==> src/rtl/uart_rx.sv <==
// uart_rx -- serial-to-parallel UART receiver with mid-bit sampling.
// Receives 8N1 frames by default. Define UART_RX_PARITY_EN to receive 8E1
// frames with a live parity_err_o; otherwise parity_err_o is tied low.
// Received bytes are offered on a valid/ready holding register; framing,
// parity and overrun conditions are reported as one-cycle pulses.

module uart_rx #(
  parameter int ClkFreq  = 12000000,
  parameter int BaudRate = 115200
) (
  input  logic       clk_i,
  input  logic       reset_i,
  input  logic       rx_i,
  output logic [7:0] data_o,
  output logic       valid_o,
  input  logic       ready_i,
  output logic       frame_err_o,
  output logic       parity_err_o,
  output logic       overrun_o
);

  localparam int ClksPerBit = ClkFreq / BaudRate;
  localparam int HalfBit    = ClksPerBit / 2;
  localparam int CntW       = $clog2(ClksPerBit + 1);

  // Fewer than four clocks per bit leaves no room for a meaningful mid-bit sample.
  if (ClksPerBit < 4) begin : gBadBaud
    $error("uart_rx: ClkFreq/BaudRate must be at least 4 clocks per bit");
  end

  typedef enum logic [2:0] {
    IDLE,
    START,
    DATA,
`ifdef UART_RX_PARITY_EN
    PARITY,
`endif
    STOP,
    BREAK
  } state_e;

  state_e state_q, state_d;

  logic [CntW-1:0] clkCnt_q, clkCnt_d;
  logic [2:0]      bitIdx_q, bitIdx_d;
  logic [7:0]      shiftReg_q, shiftReg_d;
  logic [7:0]      dataReg_q, dataReg_d;
  logic            valid_q, valid_d;
  logic            frameErr_q, frameErr_d;
  logic            overrun_q, overrun_d;
  logic            parityMismatch;
  logic            halfBitDone;
  logic            fullBitDone;

  // The counter is cleared on the edge that leaves IDLE or hits a sample
  // point, so it reads one less than the number of cycles elapsed since the
  // reference cycle; the compare values are offset by one to land the sample
  // exactly on the intended cycle.
  assign halfBitDone = (clkCnt_q == CntW'(HalfBit - 1));
  assign fullBitDone = (clkCnt_q == CntW'(ClksPerBit - 1));

`ifdef UART_RX_PARITY_EN
  logic parityBit_q, parityBit_d;
  logic parityErr_q, parityErr_d;

  // Even parity: the eight data bits plus the parity bit must XOR to zero.
  assign parityMismatch = ^{shiftReg_q, parityBit_q};
  assign parity_err_o   = parityErr_q;
`else
  assign parityMismatch = 1'b0;
  assign parity_err_o   = 1'b0;
`endif

  // State register.
  always_ff @(posedge clk_i or posedge reset_i) begin
    if (reset_i) begin
      state_q <= IDLE;
    end else begin
      state_q <= state_d;
    end
  end

  // Next-state logic: walk start, data, optional parity and stop bits; park in BREAK on a held-low line.
  always_comb begin
    state_d = state_q;
    case (state_q)
      IDLE: begin
        if (!rx_i) state_d = START;
      end
      START: begin
        if (halfBitDone) state_d = rx_i ? IDLE : DATA;
      end
      DATA: begin
        if (fullBitDone && (bitIdx_q == 3'd7)) begin
`ifdef UART_RX_PARITY_EN
          state_d = PARITY;
`else
          state_d = STOP;
`endif
        end
      end
`ifdef UART_RX_PARITY_EN
      PARITY: begin
        if (fullBitDone) state_d = STOP;
      end
`endif
      STOP: begin
        if (fullBitDone) state_d = rx_i ? IDLE : BREAK;
      end
      BREAK: begin
        if (rx_i) state_d = IDLE;
      end
      default: state_d = IDLE;
    endcase
  end

  // Output/datapath logic: bit timing, shifting, holding-register handshake and error pulses.
  always_comb begin
    clkCnt_d   = clkCnt_q + CntW'(1);
    bitIdx_d   = bitIdx_q;
    shiftReg_d = shiftReg_q;
    dataReg_d  = dataReg_q;
    valid_d    = valid_q & ~ready_i;
    frameErr_d = 1'b0;
    overrun_d  = 1'b0;
`ifdef UART_RX_PARITY_EN
    parityBit_d = parityBit_q;
    parityErr_d = 1'b0;
`endif
    case (state_q)
      IDLE: begin
        clkCnt_d = '0;
        bitIdx_d = 3'd0;
      end
      START: begin
        if (halfBitDone) clkCnt_d = '0;
      end
      DATA: begin
        if (fullBitDone) begin
          clkCnt_d   = '0;
          shiftReg_d = {rx_i, shiftReg_q[7:1]};
          bitIdx_d   = bitIdx_q + 3'd1;
        end
      end
`ifdef UART_RX_PARITY_EN
      PARITY: begin
        if (fullBitDone) begin
          clkCnt_d    = '0;
          parityBit_d = rx_i;
        end
      end
`endif
      STOP: begin
        if (fullBitDone) begin
          clkCnt_d = '0;
          if (!rx_i) begin
            frameErr_d = 1'b1;
          end else if (parityMismatch) begin
`ifdef UART_RX_PARITY_EN
            parityErr_d = 1'b1;
`endif
          end else if (!valid_q || ready_i) begin
            dataReg_d = shiftReg_q;
            valid_d   = 1'b1;
          end else begin
            overrun_d = 1'b1;
          end
        end
      end
      BREAK: begin
        clkCnt_d = '0;
      end
      default: begin
        clkCnt_d = '0;
      end
    endcase
  end

  // Datapath and output registers; reset clears everything so outputs read zero at once.
  always_ff @(posedge clk_i or posedge reset_i) begin
    if (reset_i) begin
      clkCnt_q    <= '0;
      bitIdx_q    <= 3'd0;
      shiftReg_q  <= 8'h00;
      dataReg_q   <= 8'h00;
      valid_q     <= 1'b0;
      frameErr_q  <= 1'b0;
      overrun_q   <= 1'b0;
`ifdef UART_RX_PARITY_EN
      parityBit_q <= 1'b0;
      parityErr_q <= 1'b0;
`endif
    end else begin
      clkCnt_q    <= clkCnt_d;
      bitIdx_q    <= bitIdx_d;
      shiftReg_q  <= shiftReg_d;
      dataReg_q   <= dataReg_d;
      valid_q     <= valid_d;
      frameErr_q  <= frameErr_d;
      overrun_q   <= overrun_d;
`ifdef UART_RX_PARITY_EN
      parityBit_q <= parityBit_d;
      parityErr_q <= parityErr_d;
`endif
    end
  end

  assign data_o      = dataReg_q;
  assign valid_o     = valid_q;
  assign frame_err_o = frameErr_q;
  assign overrun_o   = overrun_q;

endmodule

==> config.mk <==
export PLATFORM = ihp-sg13g2
export DESIGN_NAME = uart_rx
export DESIGN_NICKNAME = d
export VERILOG_FILES = /design/src/rtl/uart_rx.sv
export SDC_FILE = /design/constraint.sdc
export NUM_CORES = 1
export LEC_CHECK = 0
export ABC_CLOCK_PERIOD_IN_PS = 1300
export BUFFER_PORTS_ARGS = -buffer_cell sg13g2_buf_2
export CORE_AREA = 20 20 87 104
export CTS_CLUSTER_SIZE = 7
export DETAILED_ROUTE_END_ITERATION = 10
export DIE_AREA = 0 0 107 124
export GPL_TIMING_DRIVEN = 0
export PLACE_DENSITY = 0.74
export RECOVER_POWER = 50
export SYNTH_ARGS = -nofsm -noshare
export SYNTH_HDL_FRONTEND = slang
export SYNTH_SLANG_ARGS = --single-unit
export TNS_END_PERCENT = 100
==> constraint.sdc <==
create_clock -name clk_i -period 1.3 [get_ports clk_i]
set_clock_uncertainty 0.2 [all_clocks]
set_input_delay 0.13 -clock clk_i [delete_from_list [all_inputs] [get_ports clk_i]]
set_output_delay 0.13 -clock clk_i [all_outputs]
set_load 0.02 [all_outputs]
-- Word level (Yosys, flattened, before mapping)
Cells that the tools add are included.
Widths: inputs -> output; s select.
- output and inout port bits: 12
- flip-flop bits (word level): 32
- word-level logic and storage cells: 59
- eq/ne operators: 13
- $add $sub $neg: 2
- bitwise operators: 2
- reductions and logical operators: 10
- mux-type cells: 24
- operators by type and width (kind ; number):
    $mux 3 ; 7
    $pmux 3 s5 ; 1
    $mux 7 ; 2
    $pmux 7 s2 ; 1
    $ne 2x2->1 const B ; 6
    $mux 1 ; 11
    $add 7x1->7 const B ; 1
    $eq 7x6->1 const B ; 1
    $eq 7x7->1 const B ; 1
    $eq 3x2->1 const B ; 2
    $eq 3x3->1 const B ; 2
    $pmux 3 s2 ; 1
    $reduce_and 5->1 ; 1
    $reduce_and 2->1 ; 2
    $reduce_and 4->1 ; 1
    $add 3x1->3 const B ; 1
    $eq 3x1->1 const B ; 1
    $logic_not 3->1 ; 1
    $mux 2 ; 1
    $reduce_bool 2->1 ; 1
    $reduce_or 2->1 ; 1
    $and 1x1->1 ; 1
    $logic_and 1x1->1 ; 1
    $logic_not 1->1 ; 1
    2 further kinds ; 2

-- Longest topological paths before layout
Gate-level depths: netlist of the first run.
- depth in word-level cells: 6
- gate-level depth with buffers: 6
- depth with buffers taken out: 4

-- Least setup slack after synthesis of the first run
No wires, ideal clock.
- path kind: register to register
- start point: register clkCnt_q[0]
- end point: register dataReg_q[0] (netlist: data_o[0])
- library setup time: 0.119 ns
- required time: 0.981 ns
- slack: 0.078 ns
- buffers on the path: 2
- data arrival time: 0.903 ns
- stages on the path, launching flop included: 7
- cells stage by stage: dfrbpq_1 > and3_2 > and3_1 > buf_2 > nand4_1 > buf_4 > mux2_1
- cells in the longest elaborated chain, start to end: 2
- RTL lines (item ; RTL line ; source):
    from (decl) ; 44 ; logic [CntW-1:0] clkCnt_q, clkCnt_d;
    from (signal assigned) ; 194 ; clkCnt_q <= clkCnt_d;
    $eq 7x7->1 ; 60 ; assign fullBitDone = (clkCnt_q == CntW'(ClksPerBit - 1));
    $reduce_and 4->1 (no source line) ; -- ;
    to (signal assigned) ; 197 ; dataReg_q <= dataReg_d;
    to (decl) ; 47 ; logic [7:0] dataReg_q, dataReg_d;
No other way between the ends.
A chain may end at the register's enable or synchronous reset.

-- Final worst setup path of the first run
- start point: register clkCnt_q[5]
- end point: register dataReg_q[5] (netlist: data_o[5])
Same word-level chain as after synthesis.

==> report_table.html, run 1 <==
<table>
<tr><th>Metric</th><th>Value</th></tr>
<tr><th colspan="2">Outcome</th></tr>
<tr><td>Outcome</td><td>finished clean</td></tr>
<tr><th colspan="2">Timing</th></tr>
<tr><td>Number of setup violations in the final report</td><td>0</td></tr>
<tr><td>Final Cycle Share</td><td>97.54%</td></tr>
<tr><td>Pins over their fanout limit</td><td>0</td></tr>
<tr><td>Count of endpoints failing hold in the final timing report</td><td>0</td></tr>
<tr><td>Max-slew violation count</td><td>0</td></tr>
<tr><td>Peak clock frequency supported by timing</td><td>0.7887 GHz</td></tr>
<tr><td>Max_slew headroom</td><td>91.08%</td></tr>
<tr><td>Minimum period implied by the final worst setup slack</td><td>1.268 ns</td></tr>
<tr><td>Tightest Pin Transition</td><td>0.2238 ns</td></tr>
<tr><th colspan="2">Cells and area</th></tr>
<tr><td>Growth of design area from synthesis to finish</td><td>18.19%</td></tr>
<tr><td>Layout cell share with drive strength beyond 1</td><td>18.39%</td></tr>
<tr><td>Layout net count</td><td>180</td></tr>
<tr><td>Number of non-filler instances in the completed layout</td><td>174</td></tr>
<tr><td>Number of inserted diodes</td><td>0</td></tr>
<tr><th colspan="2">Floorplanning</th></tr>
<tr><td>Die W</td><td>107 µm</td></tr>
<tr><td>Initial standard-cell utilization of the core</td><td>50.09%</td></tr>
<tr><td>Number of ports placed on the die boundary</td><td>16</td></tr>
<tr><td>Die area</td><td>13270 µm²</td></tr>
<tr><td>Placeable core region</td><td>5296 µm²</td></tr>
<tr><td>Die boundary height</td><td>124 µm</td></tr>
<tr><td>Number of tapcells</td><td>0</td></tr>
<tr><td>Site row count</td><td>21</td></tr>
<tr><th colspan="2">Logic synthesis</th></tr>
<tr><td>Sequential fraction of the synthesis area</td><td>59.10%</td></tr>
<tr><td>Number of distinct library cell variants in the gate-level netlist after synthesis</td><td>30</td></tr>
<tr><td>Number of instances in the synthesized netlist</td><td>128</td></tr>
<tr><td>Number of synthesized register bits</td><td>32</td></tr>
<tr><td>Syn Area/Cell</td><td>20.72 µm²</td></tr>
<tr><td>Top cell type by total area after synthesis</td><td>sg13g2_dfrbpq_1</td></tr>
<tr><td>Leading cell types by total area after synthesis</td><td>sg13g2_dfrbpq_1, sg13g2_mux2_1, sg13g2_a21oi_1</td></tr>
<tr><td>Post-synthesis cell area</td><td>2653 µm²</td></tr>
<tr><td>Count of yosys warnings during synthesis</td><td>1</td></tr>
<tr><td>Share of the synthesized area in the top cell type</td><td>59.10%</td></tr>
<tr><td>Syn Nets</td><td>132</td></tr>
<tr><th colspan="2">Worst setup path</th></tr>
<tr><td>Buffers plus inverters on the worst setup path</td><td>2</td></tr>
<tr><td>Crit path DAT</td><td>1.17 ns</td></tr>
<tr><td>Worst-path maximum fanout</td><td>8</td></tr>
<tr><td>WP data required</td><td>1.20 ns</td></tr>
<tr><td>Slowest cell on the critical path</td><td>sg13g2_dfrbpq_2</td></tr>
<tr><td>Worst-path cell chain</td><td>nor2b_2 -&gt; and3_1 -&gt; buf_8 -&gt; nand4_1 -&gt; buf_4 -&gt; mux2_1</td></tr>
<tr><td>CP peak stage delay</td><td>0.20 ns</td></tr>
<tr><td>Element type at the critical path end</td><td>register</td></tr>
<tr><td>Worst Setup Start Kind</td><td>register</td></tr>
<tr><td>Critical path class</td><td>reg -&gt; reg</td></tr>
<tr><td>Kind of cell adding the most delay to the critical path</td><td>simple AND/OR/NAND/NOR gates</td></tr>
<tr><th colspan="2">Global routing</th></tr>
<tr><td>Total global routing track utilization</td><td>4.721%</td></tr>
<tr><td>Number of global-route vias before repair</td><td>1074</td></tr>
<tr><td>Initial antenna violation count</td><td>0</td></tr>
<tr><td>Pin count of the biggest net entering global routing</td><td>9</td></tr>
<tr><td>First-pass GRT wire length</td><td>6.660 mm</td></tr>
<tr><td>Grt total ovfl</td><td>0</td></tr>
<tr><th colspan="2">Detailed routing</th></tr>
<tr><td>Drt drc</td><td>0</td></tr>
<tr><td>Drt total wl</td><td>4.315 mm</td></tr>
<tr><td>Wire length on Metal3</td><td>1.554 mm</td></tr>
<tr><td>Number of nets still failing antenna checks after routing</td><td>0</td></tr>
<tr><td>Via count</td><td>1084</td></tr>
<tr><td>Number of detailed-route iterations in the first pass</td><td>4</td></tr>
<tr><td>Average detailed-routed wire length per instance</td><td>24.80 µm</td></tr>
<tr><td>Post-DR vias/cell</td><td>6.230</td></tr>
<tr><td>WL Metal2</td><td>2.727 mm</td></tr>
<tr><td>Routed length on Metal4</td><td>34 µm</td></tr>
<tr><td>Starting DRT DRC Count</td><td>59</td></tr>
<tr><th colspan="2">Worst hold path</th></tr>
<tr><td>Class of the worst hold path</td><td>reg -&gt; reg</td></tr>
<tr><th colspan="2">Clock tree</th></tr>
<tr><td>CTS H-Tree Depth</td><td>3</td></tr>
<tr><td>Clock tree from TritonCTS</td><td>done</td></tr>
<tr><td>CTS sink cnt</td><td>32</td></tr>
<tr><td>Register clock-pin slew on the reported worst setup and hold paths</td><td>0.04 ns</td></tr>
<tr><td>Root Buffer</td><td>sg13g2_buf_4</td></tr>
<tr><td>Insertion delay to the later sink of the worst-skew pair</td><td>0.22 ns</td></tr>
<tr><td>Clock buffers created by TritonCTS</td><td>9</td></tr>
<tr><td>Clock Tree Buf Depth</td><td>2</td></tr>
<tr><th colspan="2">Power and ir drop</th></tr>
<tr><td>Power Density</td><td>774.2 nW/µm²</td></tr>
<tr><td>Leakage component of the power</td><td>151.7 nW</td></tr>
<tr><td>Power Total</td><td>2.427 mW</td></tr>
<tr><td>IR drop worst, VDD</td><td>0.002142 V</td></tr>
<tr><th colspan="2">Place</th></tr>
<tr><td>Number of buffers inserted by port buffering</td><td>14</td></tr>
<tr><td>Total half-perimeter wirelength after legalization and detailed placement</td><td>3.064 mm</td></tr>
<tr><td>Routability-driven placement congestion ratio</td><td>0.4531</td></tr>
<tr><td>Placed cell count</td><td>151</td></tr>
<tr><th colspan="2">Job</th></tr>
<tr><td>Count of max-cap constraint violations</td><td>0</td></tr>
</table>
-- through the flow --
step / setup slack (ns) / TNS (ns) / utilization (%) / cell area, µm² / hold WS (ns)
after floorplan: 0.07836 / 0 / - / 2653 / -0.01728
after global placement: -0.01920 / -0.5064 / 52.48 / 2780 / 0.09888
after detailed placement: -0.1382 / -1.389 / 53.72 / 2845 / 0.1100
after CTS: 0.01356 / 0 / 57.83 / 3063 / 0.1228
after global routing: -0.02045 / -0.03082 / 59.20 / 3135 / 0.1322
final: 0.03201 / 0 / 59.20 / 3135 / 0.1167
-- registers in the layout, summed over array words and instances, names as in the netlist --
register,count
bitIdx_q,3
clkCnt_q,7
data_o,8
frame_err_o,1
overrun_o,1
shiftReg_q,8
state_q,3
valid_o,1
-- kinds of logic (layout without fill, tap and decap cells) --
| group | Yosys count | in the layout | share of synthesized area [%] |
|---|---|---|---|
| compound gates | 14 | 14 | 5.129 |
| xor+xnor | 4 | 4 | 2.189 |
| buf+inv | 10 | 56 | 3.899 |
| flops | 32 | 32 | 59.10 |
| mux | 16 | 16 | 10.94 |
| other cells | 1 | 1 | 0.2736 |
| simple gates | 51 | 51 | 18.47 |
-- power breakdown --
part	internal, mW	total (mW)	switching, mW
Clock	0.252	0.460	0.208
Sequential	1.50	1.56	0.0614
Combinational	0.187	0.409	0.223
-- final timing paths --
check | slack (ns) | end | start | cells after the start
setup / recovery | 0.03 | data_o[5] | clkCnt_q[5] | 6
hold / removal | 0.12 | data_o[1] | data_o[1] | 1
setup reg to reg | 0.03 | data_o[5] | clkCnt_q[5] | 6
hold reg to reg | 0.12 | data_o[1] | data_o[1] | 1
max in group asynchronous | 0.47 | data_o[1] | reset_i | 4
min in group asynchronous | 0.14 | state_q[2] | reset_i | 3
-- timing repair --
action,CTS,global route
hold buffers,2,0
gates resized for setup,11,3
hold endpoints to repair,6,0
setup buffers,2,10
pin swaps,3,4
setup endpoints to repair,21,12
-- Yosys cell counts, drive strengths merged --
cell type,n
mux2,16
nor2b,5
xnor2,3
nand3,8
or2,1
nor2,7
nor3,2
and3,2
inv,2
nand3b,2
nand2,5
tielo,1
a22oi,1
a21oi,8
nand2b,6
nand4,6
a21o,2
xor2,1
and2,3
dfrbpq,32
nor4,1
and4,2
buf,8
or3,1
o21ai,3
-- cells in the final DEF (no fill, tap or decap), types with 2 or more instances in the layout --
cell type,Yosys,routed
sg13g2_a21o_1,2,2
sg13g2_a21oi_1,8,8
sg13g2_and2_1,3,2
sg13g2_and4_1,2,2
sg13g2_buf_1,3,31
sg13g2_buf_2,2,6
sg13g2_buf_4,2,12
sg13g2_buf_8,1,3
sg13g2_dfrbpq_1,32,27
sg13g2_dfrbpq_2,0,5
sg13g2_dlygate4sd3_1,0,2
sg13g2_inv_1,2,2
sg13g2_mux2_1,16,16
sg13g2_nand2_1,5,5
sg13g2_nand2b_1,6,6
sg13g2_nand3_1,8,8
sg13g2_nand3b_1,2,2
sg13g2_nand4_1,6,6
sg13g2_nor2_1,7,6
sg13g2_nor2b_1,3,2
sg13g2_nor2b_2,2,3
sg13g2_nor3_1,2,2
sg13g2_o21ai_1,3,3
sg13g2_xnor2_1,3,3
-- layout make-up --
| class | instances | area (µm²) |
|---|---|---|
| timing repair buffer | 37 | 319.3 |
| clock buffer | 9 | 130.6 |
| sequential | 32 | 1577 |
| fill | 284 | 2161 |
| buffer | 8 | 107.1 |
| multi-input combinational | 85 | 983.4 |
| tie | 1 | 7.258 |
| inverter | 2 | 10.89 |
-- worst register-to-register path: cells and delay by family, from the launching register on --
kind / cells / stage delay, ns
buffers and inverters: 2 / 0.22
DFF: 1 / 0.20
muxes: 1 / 0.15
and+or+nand+nor: 3 / 0.39
-- per-layer routing --
metal / GRT usage (%) / up-vias / part of all wire (%)
Metal2: 13.25 / 508 / 63
Metal4: 0 / 0 / 0.79
Metal3: 6.345 / 6 / 36
Metal5: 0 / - / 0
Metal1: - / 570 / -
No activity file was read; power rests on OpenSTA's default activity.
==> inputs of run 2 (changes only) <==
Settings changed: ABC_AREA set to 1, PLACE_DENSITY 0.74 to 0.75.
==> run 2 against run 1 <==
  * Synthesized cell count grew 30%
  * Register-to-register slack improved by 0.02 ns
  * Clock power rose by 2%
  * Global-route usage up 0.78 points
  * Count of clock-buffer cells in the layout did not move
  * Core utilization grew 4.0 points
  * Non-clock buffer count rose by 11
  * Sequential cell count unchanged
  * First-iteration DRC count rose by 14%
  * Critical path depth up 4
  * Setup slack gained 0.020 ns
  * Via count up 21%
  * Critical path type unchanged
  * Highest routed layer unchanged
==> report_table.html, run 2 <==
<table>
<tr><th>Metric</th><th>Value</th></tr>
<tr><th colspan="2">Outcome</th></tr>
<tr><td>Outcome</td><td>finished clean</td></tr>
<tr><th colspan="2">Place</th></tr>
<tr><td>Pre-CTS setup slack</td><td>-0.3402 ns</td></tr>
<tr><td>Area after DPL</td><td>2910 µm²</td></tr>
<tr><td>Number of buffers inserted by port buffering</td><td>14</td></tr>
<tr><td>Routability-driven placement congestion ratio</td><td>0.4692</td></tr>
<tr><td>Placed cell count</td><td>190</td></tr>
<tr><td>Total half-perimeter wirelength after legalization and detailed placement</td><td>3.334 mm</td></tr>
<tr><th colspan="2">Worst setup path</th></tr>
<tr><td>Slowest cell on the critical path</td><td>sg13g2_dfrbpq_2</td></tr>
<tr><td>Worst-path cell chain</td><td>buf_16 -&gt; nor2_2 -&gt; nand2_2 -&gt; inv_2 -&gt; nand3_1 -&gt; buf_2 -&gt; buf_8 -&gt; nand2_2 -&gt; nand3_1 -&gt; nand2_1</td></tr>
<tr><td>Worst-path maximum fanout</td><td>8</td></tr>
<tr><td>Depth of the worst register-to-register path</td><td>10</td></tr>
<tr><td>WP data required</td><td>1.20 ns</td></tr>
<tr><td>Total number of cells along the worst setup path</td><td>10</td></tr>
<tr><td>Element type at the critical path end</td><td>register</td></tr>
<tr><td>CP peak stage delay</td><td>0.20 ns</td></tr>
<tr><td>Kind of cell adding the most delay to the critical path</td><td>simple AND/OR/NAND/NOR gates</td></tr>
<tr><td>Buffers plus inverters on the worst setup path</td><td>4</td></tr>
<tr><td>Worst Setup Start Kind</td><td>register</td></tr>
<tr><td>Crit path DAT</td><td>1.15 ns</td></tr>
<tr><td>Critical path class</td><td>reg -&gt; reg</td></tr>
<tr><th colspan="2">Logic synthesis</th></tr>
<tr><td>Cell with the most instances after synthesis</td><td>sg13g2_nand2_1</td></tr>
<tr><td>Synthesized-area fraction occupied by ao, oa, aoi and oai cells</td><td>6.693%</td></tr>
<tr><td>Dominant combinational cell family by area after synthesis</td><td>simple AND/OR/NAND/NOR gates</td></tr>
<tr><td>Syn Nets</td><td>170</td></tr>
<tr><td>Count of yosys warnings during synthesis</td><td>1</td></tr>
<tr><td>Post-synth top flop</td><td>sg13g2_dfrbpq_1</td></tr>
<tr><td>Syn Area/Cell</td><td>16.33 µm²</td></tr>
<tr><td>Simple-gate share of the synthesized area</td><td>26.64%</td></tr>
<tr><td>Mux contribution to synthesized area</td><td>0%</td></tr>
<tr><td>Share of the synthesized area in the top cell type</td><td>57.83%</td></tr>
<tr><td>Xor and xnor fraction of the mapped netlist area</td><td>1.071%</td></tr>
<tr><td>Post-synth top cells</td><td>sg13g2_nand2_1, sg13g2_dfrbpq_1, sg13g2_inv_1</td></tr>
<tr><td>Post-synthesis cell area</td><td>2711 µm²</td></tr>
<tr><td>Leading cell types by total area after synthesis</td><td>sg13g2_dfrbpq_1, sg13g2_nand2_1, sg13g2_o21ai_1</td></tr>
<tr><td>Sequential fraction of the synthesis area</td><td>57.83%</td></tr>
<tr><td>Number of instances in the synthesized netlist</td><td>166</td></tr>
<tr><td>Number of synthesized register bits</td><td>32</td></tr>
<tr><td>Number of distinct library cell variants in the gate-level netlist after synthesis</td><td>24</td></tr>
<tr><td>Top cell type by total area after synthesis</td><td>sg13g2_dfrbpq_1</td></tr>
<tr><th colspan="2">Clock tree</th></tr>
<tr><td>Register clock-pin slew on the reported worst setup and hold paths</td><td>0.04 ns</td></tr>
<tr><td>Clock tree from TritonCTS</td><td>done</td></tr>
<tr><td>Clock buffers created by TritonCTS</td><td>9</td></tr>
<tr><td>Insertion delay to the later sink of the worst-skew pair</td><td>0.22 ns</td></tr>
<tr><td>CTS H-Tree Depth</td><td>3</td></tr>
<tr><td>CTS sink cnt</td><td>32</td></tr>
<tr><td>Clock Tree Buf Depth</td><td>2</td></tr>
<tr><td>Root Buffer</td><td>sg13g2_buf_4</td></tr>
<tr><th colspan="2">Cells and area</th></tr>
<tr><td>Most common cell after layout, fill and taps aside</td><td>sg13g2_buf_1</td></tr>
<tr><td>Commonest cells after routing, fill and taps aside</td><td>sg13g2_buf_1, sg13g2_nand2_1, sg13g2_dfrbpq_1</td></tr>
<tr><td>Number of inserted diodes</td><td>0</td></tr>
<tr><td>Layout net count</td><td>232</td></tr>
<tr><td>Number of filler instances in the final layout</td><td>267</td></tr>
<tr><td>Layout Cell Area excl Fill</td><td>3349 µm²</td></tr>
<tr><td>Number of non-filler instances in the completed layout</td><td>226</td></tr>
<tr><td>Growth of design area from synthesis to finish</td><td>23.56%</td></tr>
<tr><td>Post-layout utilization of the core</td><td>63.24%</td></tr>
<tr><td>Sequential cell area in the final layout</td><td>1577 µm²</td></tr>
<tr><td>Area used by multi-input combinational logic</td><td>972.5 µm²</td></tr>
<tr><td>Layout cell share with drive strength beyond 1</td><td>24.34%</td></tr>
<tr><th colspan="2">Detailed routing</th></tr>
<tr><td>Starting DRT DRC Count</td><td>67</td></tr>
<tr><td>Via count</td><td>1309</td></tr>
<tr><td>WL Metal2</td><td>2.776 mm</td></tr>
<tr><td>Drt drc</td><td>0</td></tr>
<tr><td>Drt total wl</td><td>4.733 mm</td></tr>
<tr><td>Number of nets still failing antenna checks after routing</td><td>0</td></tr>
<tr><td>Wire length on Metal3</td><td>1.752 mm</td></tr>
<tr><td>Number of detailed-route iterations in the first pass</td><td>4</td></tr>
<tr><td>Post-DR vias/cell</td><td>5.792</td></tr>
<tr><td>Average detailed-routed wire length per instance</td><td>20.94 µm</td></tr>
<tr><td>Highest routing layer actually used</td><td>Metal4</td></tr>
<tr><td>Routed length on Metal4</td><td>203 µm</td></tr>
<tr><th colspan="2">Global routing</th></tr>
<tr><td>First-pass GRT wire length</td><td>7.884 mm</td></tr>
<tr><td>Initial antenna violation count</td><td>0</td></tr>
<tr><td>Total global routing track utilization</td><td>5.502%</td></tr>
<tr><td>Pin count of the biggest net entering global routing</td><td>9</td></tr>
<tr><td>Grt total ovfl</td><td>0</td></tr>
<tr><td>Number of global-route vias before repair</td><td>1252</td></tr>
<tr><th colspan="2">Timing</th></tr>
<tr><td>Pins over their fanout limit</td><td>0</td></tr>
<tr><td>Total negative setup slack</td><td>0 ns</td></tr>
<tr><td>Final Cycle Share</td><td>95.97%</td></tr>
<tr><td>Setup slack of the critical path after layout</td><td>0.05233 ns</td></tr>
<tr><td>Max_slew headroom</td><td>89.77%</td></tr>
<tr><td>Peak clock frequency supported by timing</td><td>0.8015 GHz</td></tr>
<tr><td>Minimum period implied by the final worst setup slack</td><td>1.248 ns</td></tr>
<tr><td>RSZ-0062 raised after global routing</td><td>true</td></tr>
<tr><td>Number of setup violations in the final report</td><td>0</td></tr>
<tr><td>Max-slew violation count</td><td>0</td></tr>
<tr><td>Count of endpoints failing hold in the final timing report</td><td>0</td></tr>
<tr><td>Tightest Pin Transition</td><td>0.2565 ns</td></tr>
<tr><td>Smallest hold slack</td><td>0.08941 ns</td></tr>
<tr><th colspan="2">Floorplanning</th></tr>
<tr><td>Site row count</td><td>21</td></tr>
<tr><td>Placeable core region</td><td>5296 µm²</td></tr>
<tr><td>Initial standard-cell utilization of the core</td><td>51.18%</td></tr>
<tr><td>Die W</td><td>107 µm</td></tr>
<tr><td>Die boundary height</td><td>124 µm</td></tr>
<tr><td>Number of tapcells</td><td>0</td></tr>
<tr><td>Die area</td><td>13270 µm²</td></tr>
<tr><td>Number of ports placed on the die boundary</td><td>16</td></tr>
<tr><th colspan="2">Worst hold path</th></tr>
<tr><td>Class of the worst hold path</td><td>reg -&gt; reg</td></tr>
<tr><td>Count of cells along the worst hold path</td><td>2</td></tr>
<tr><th colspan="2">Power and ir drop</th></tr>
<tr><td>Power Total</td><td>2.460 mW</td></tr>
<tr><td>Leakage component of the power</td><td>142.5 nW</td></tr>
<tr><td>Power Density</td><td>734.4 nW/µm²</td></tr>
<tr><td>IR drop worst, VDD</td><td>0.007029 V</td></tr>
<tr><th colspan="2">Job</th></tr>
<tr><td>Count of max-cap constraint violations</td><td>0</td></tr>
</table>
==> run 2: cell count changes in the layout (fill, tap and decap cells not counted), moves of 4 or more <==
cell	before	now
sg13g2_nand2_1	5	29
sg13g2_mux2_1	16	0
sg13g2_inv_1	2	17
sg13g2_o21ai_1	3	17
sg13g2_buf_2	6	16
sg13g2_nand2_2	0	9
sg13g2_nor2_1	6	12
sg13g2_nor3_1	2	8
sg13g2_a21oi_1	8	3
sg13g2_nand2b_1	6	2
sg13g2_nor2_2	1	5
==> run 2: worst min-delay path, delay by kind of cell, from the launching register on <==
family             cells  cell delay [ns]
and+or+nand+nor        1             0.04
DFF                    1             0.18
AOI/OAI and AO/OA      1             0.04
==> run 2: power breakdown <==
part / internal [mW] / switching, mW
sequential: 1.45 / 0.0462
clock: 0.252 / 0.219
combinational: 0.205 / 0.290
total: 1.90 / 0.555
==> run 2: worst paths after layout <==
kind                                  from          end  slack [ns]
worst max-delay path            state_q[2]  bitIdx_q[1]        0.05
worst min-delay path             data_o[5]    data_o[5]        0.09
worst max register to register  state_q[2]  bitIdx_q[1]        0.05
worst min register to register   data_o[5]    data_o[5]        0.09
max in group asynchronous          reset_i   state_q[1]        0.53
min in group asynchronous          reset_i  clkCnt_q[5]        0.21
==> run 2: routing by layer <==
layer,global-route usage [%],vias up
Metal1,-,684
Metal2,15.70,583
Metal3,7.191,42
Metal4,0,0
Metal5,0,-
==> run 2: layout make-up <==
type,instances,share of cell area (%)
flip-flops and latches,32,47.07
multi-input cells,108,29.04
repair buffers,52,14.90
clock buffers,9,3.900
inverters,20,3.413
plain buffers,4,1.463
tie cells,1,0.2167
==> run 2: cells by family (layout without fill, tap and decap cells) <==
| kind of cell | after synthesis | in the layout |
|---|---|---|
| xor gates and xnor gates | 2 | 2 |
| AOI/OAI and AO/OA | 20 | 20 |
| other | 1 | 1 |
| buffers and inverters | 25 | 85 |
| and+or+nand+nor | 86 | 86 |
| DFF | 32 | 32 |
==> run 2: timing repair <==
item	in CTS	in global routing
resized for setup	17	13
setup buffers	21	7
endpoints found under the setup margin	23	20
endpoints found under the hold margin	5	0
gates cloned	0	0
pin swaps	7	8
hold buffers	2	0
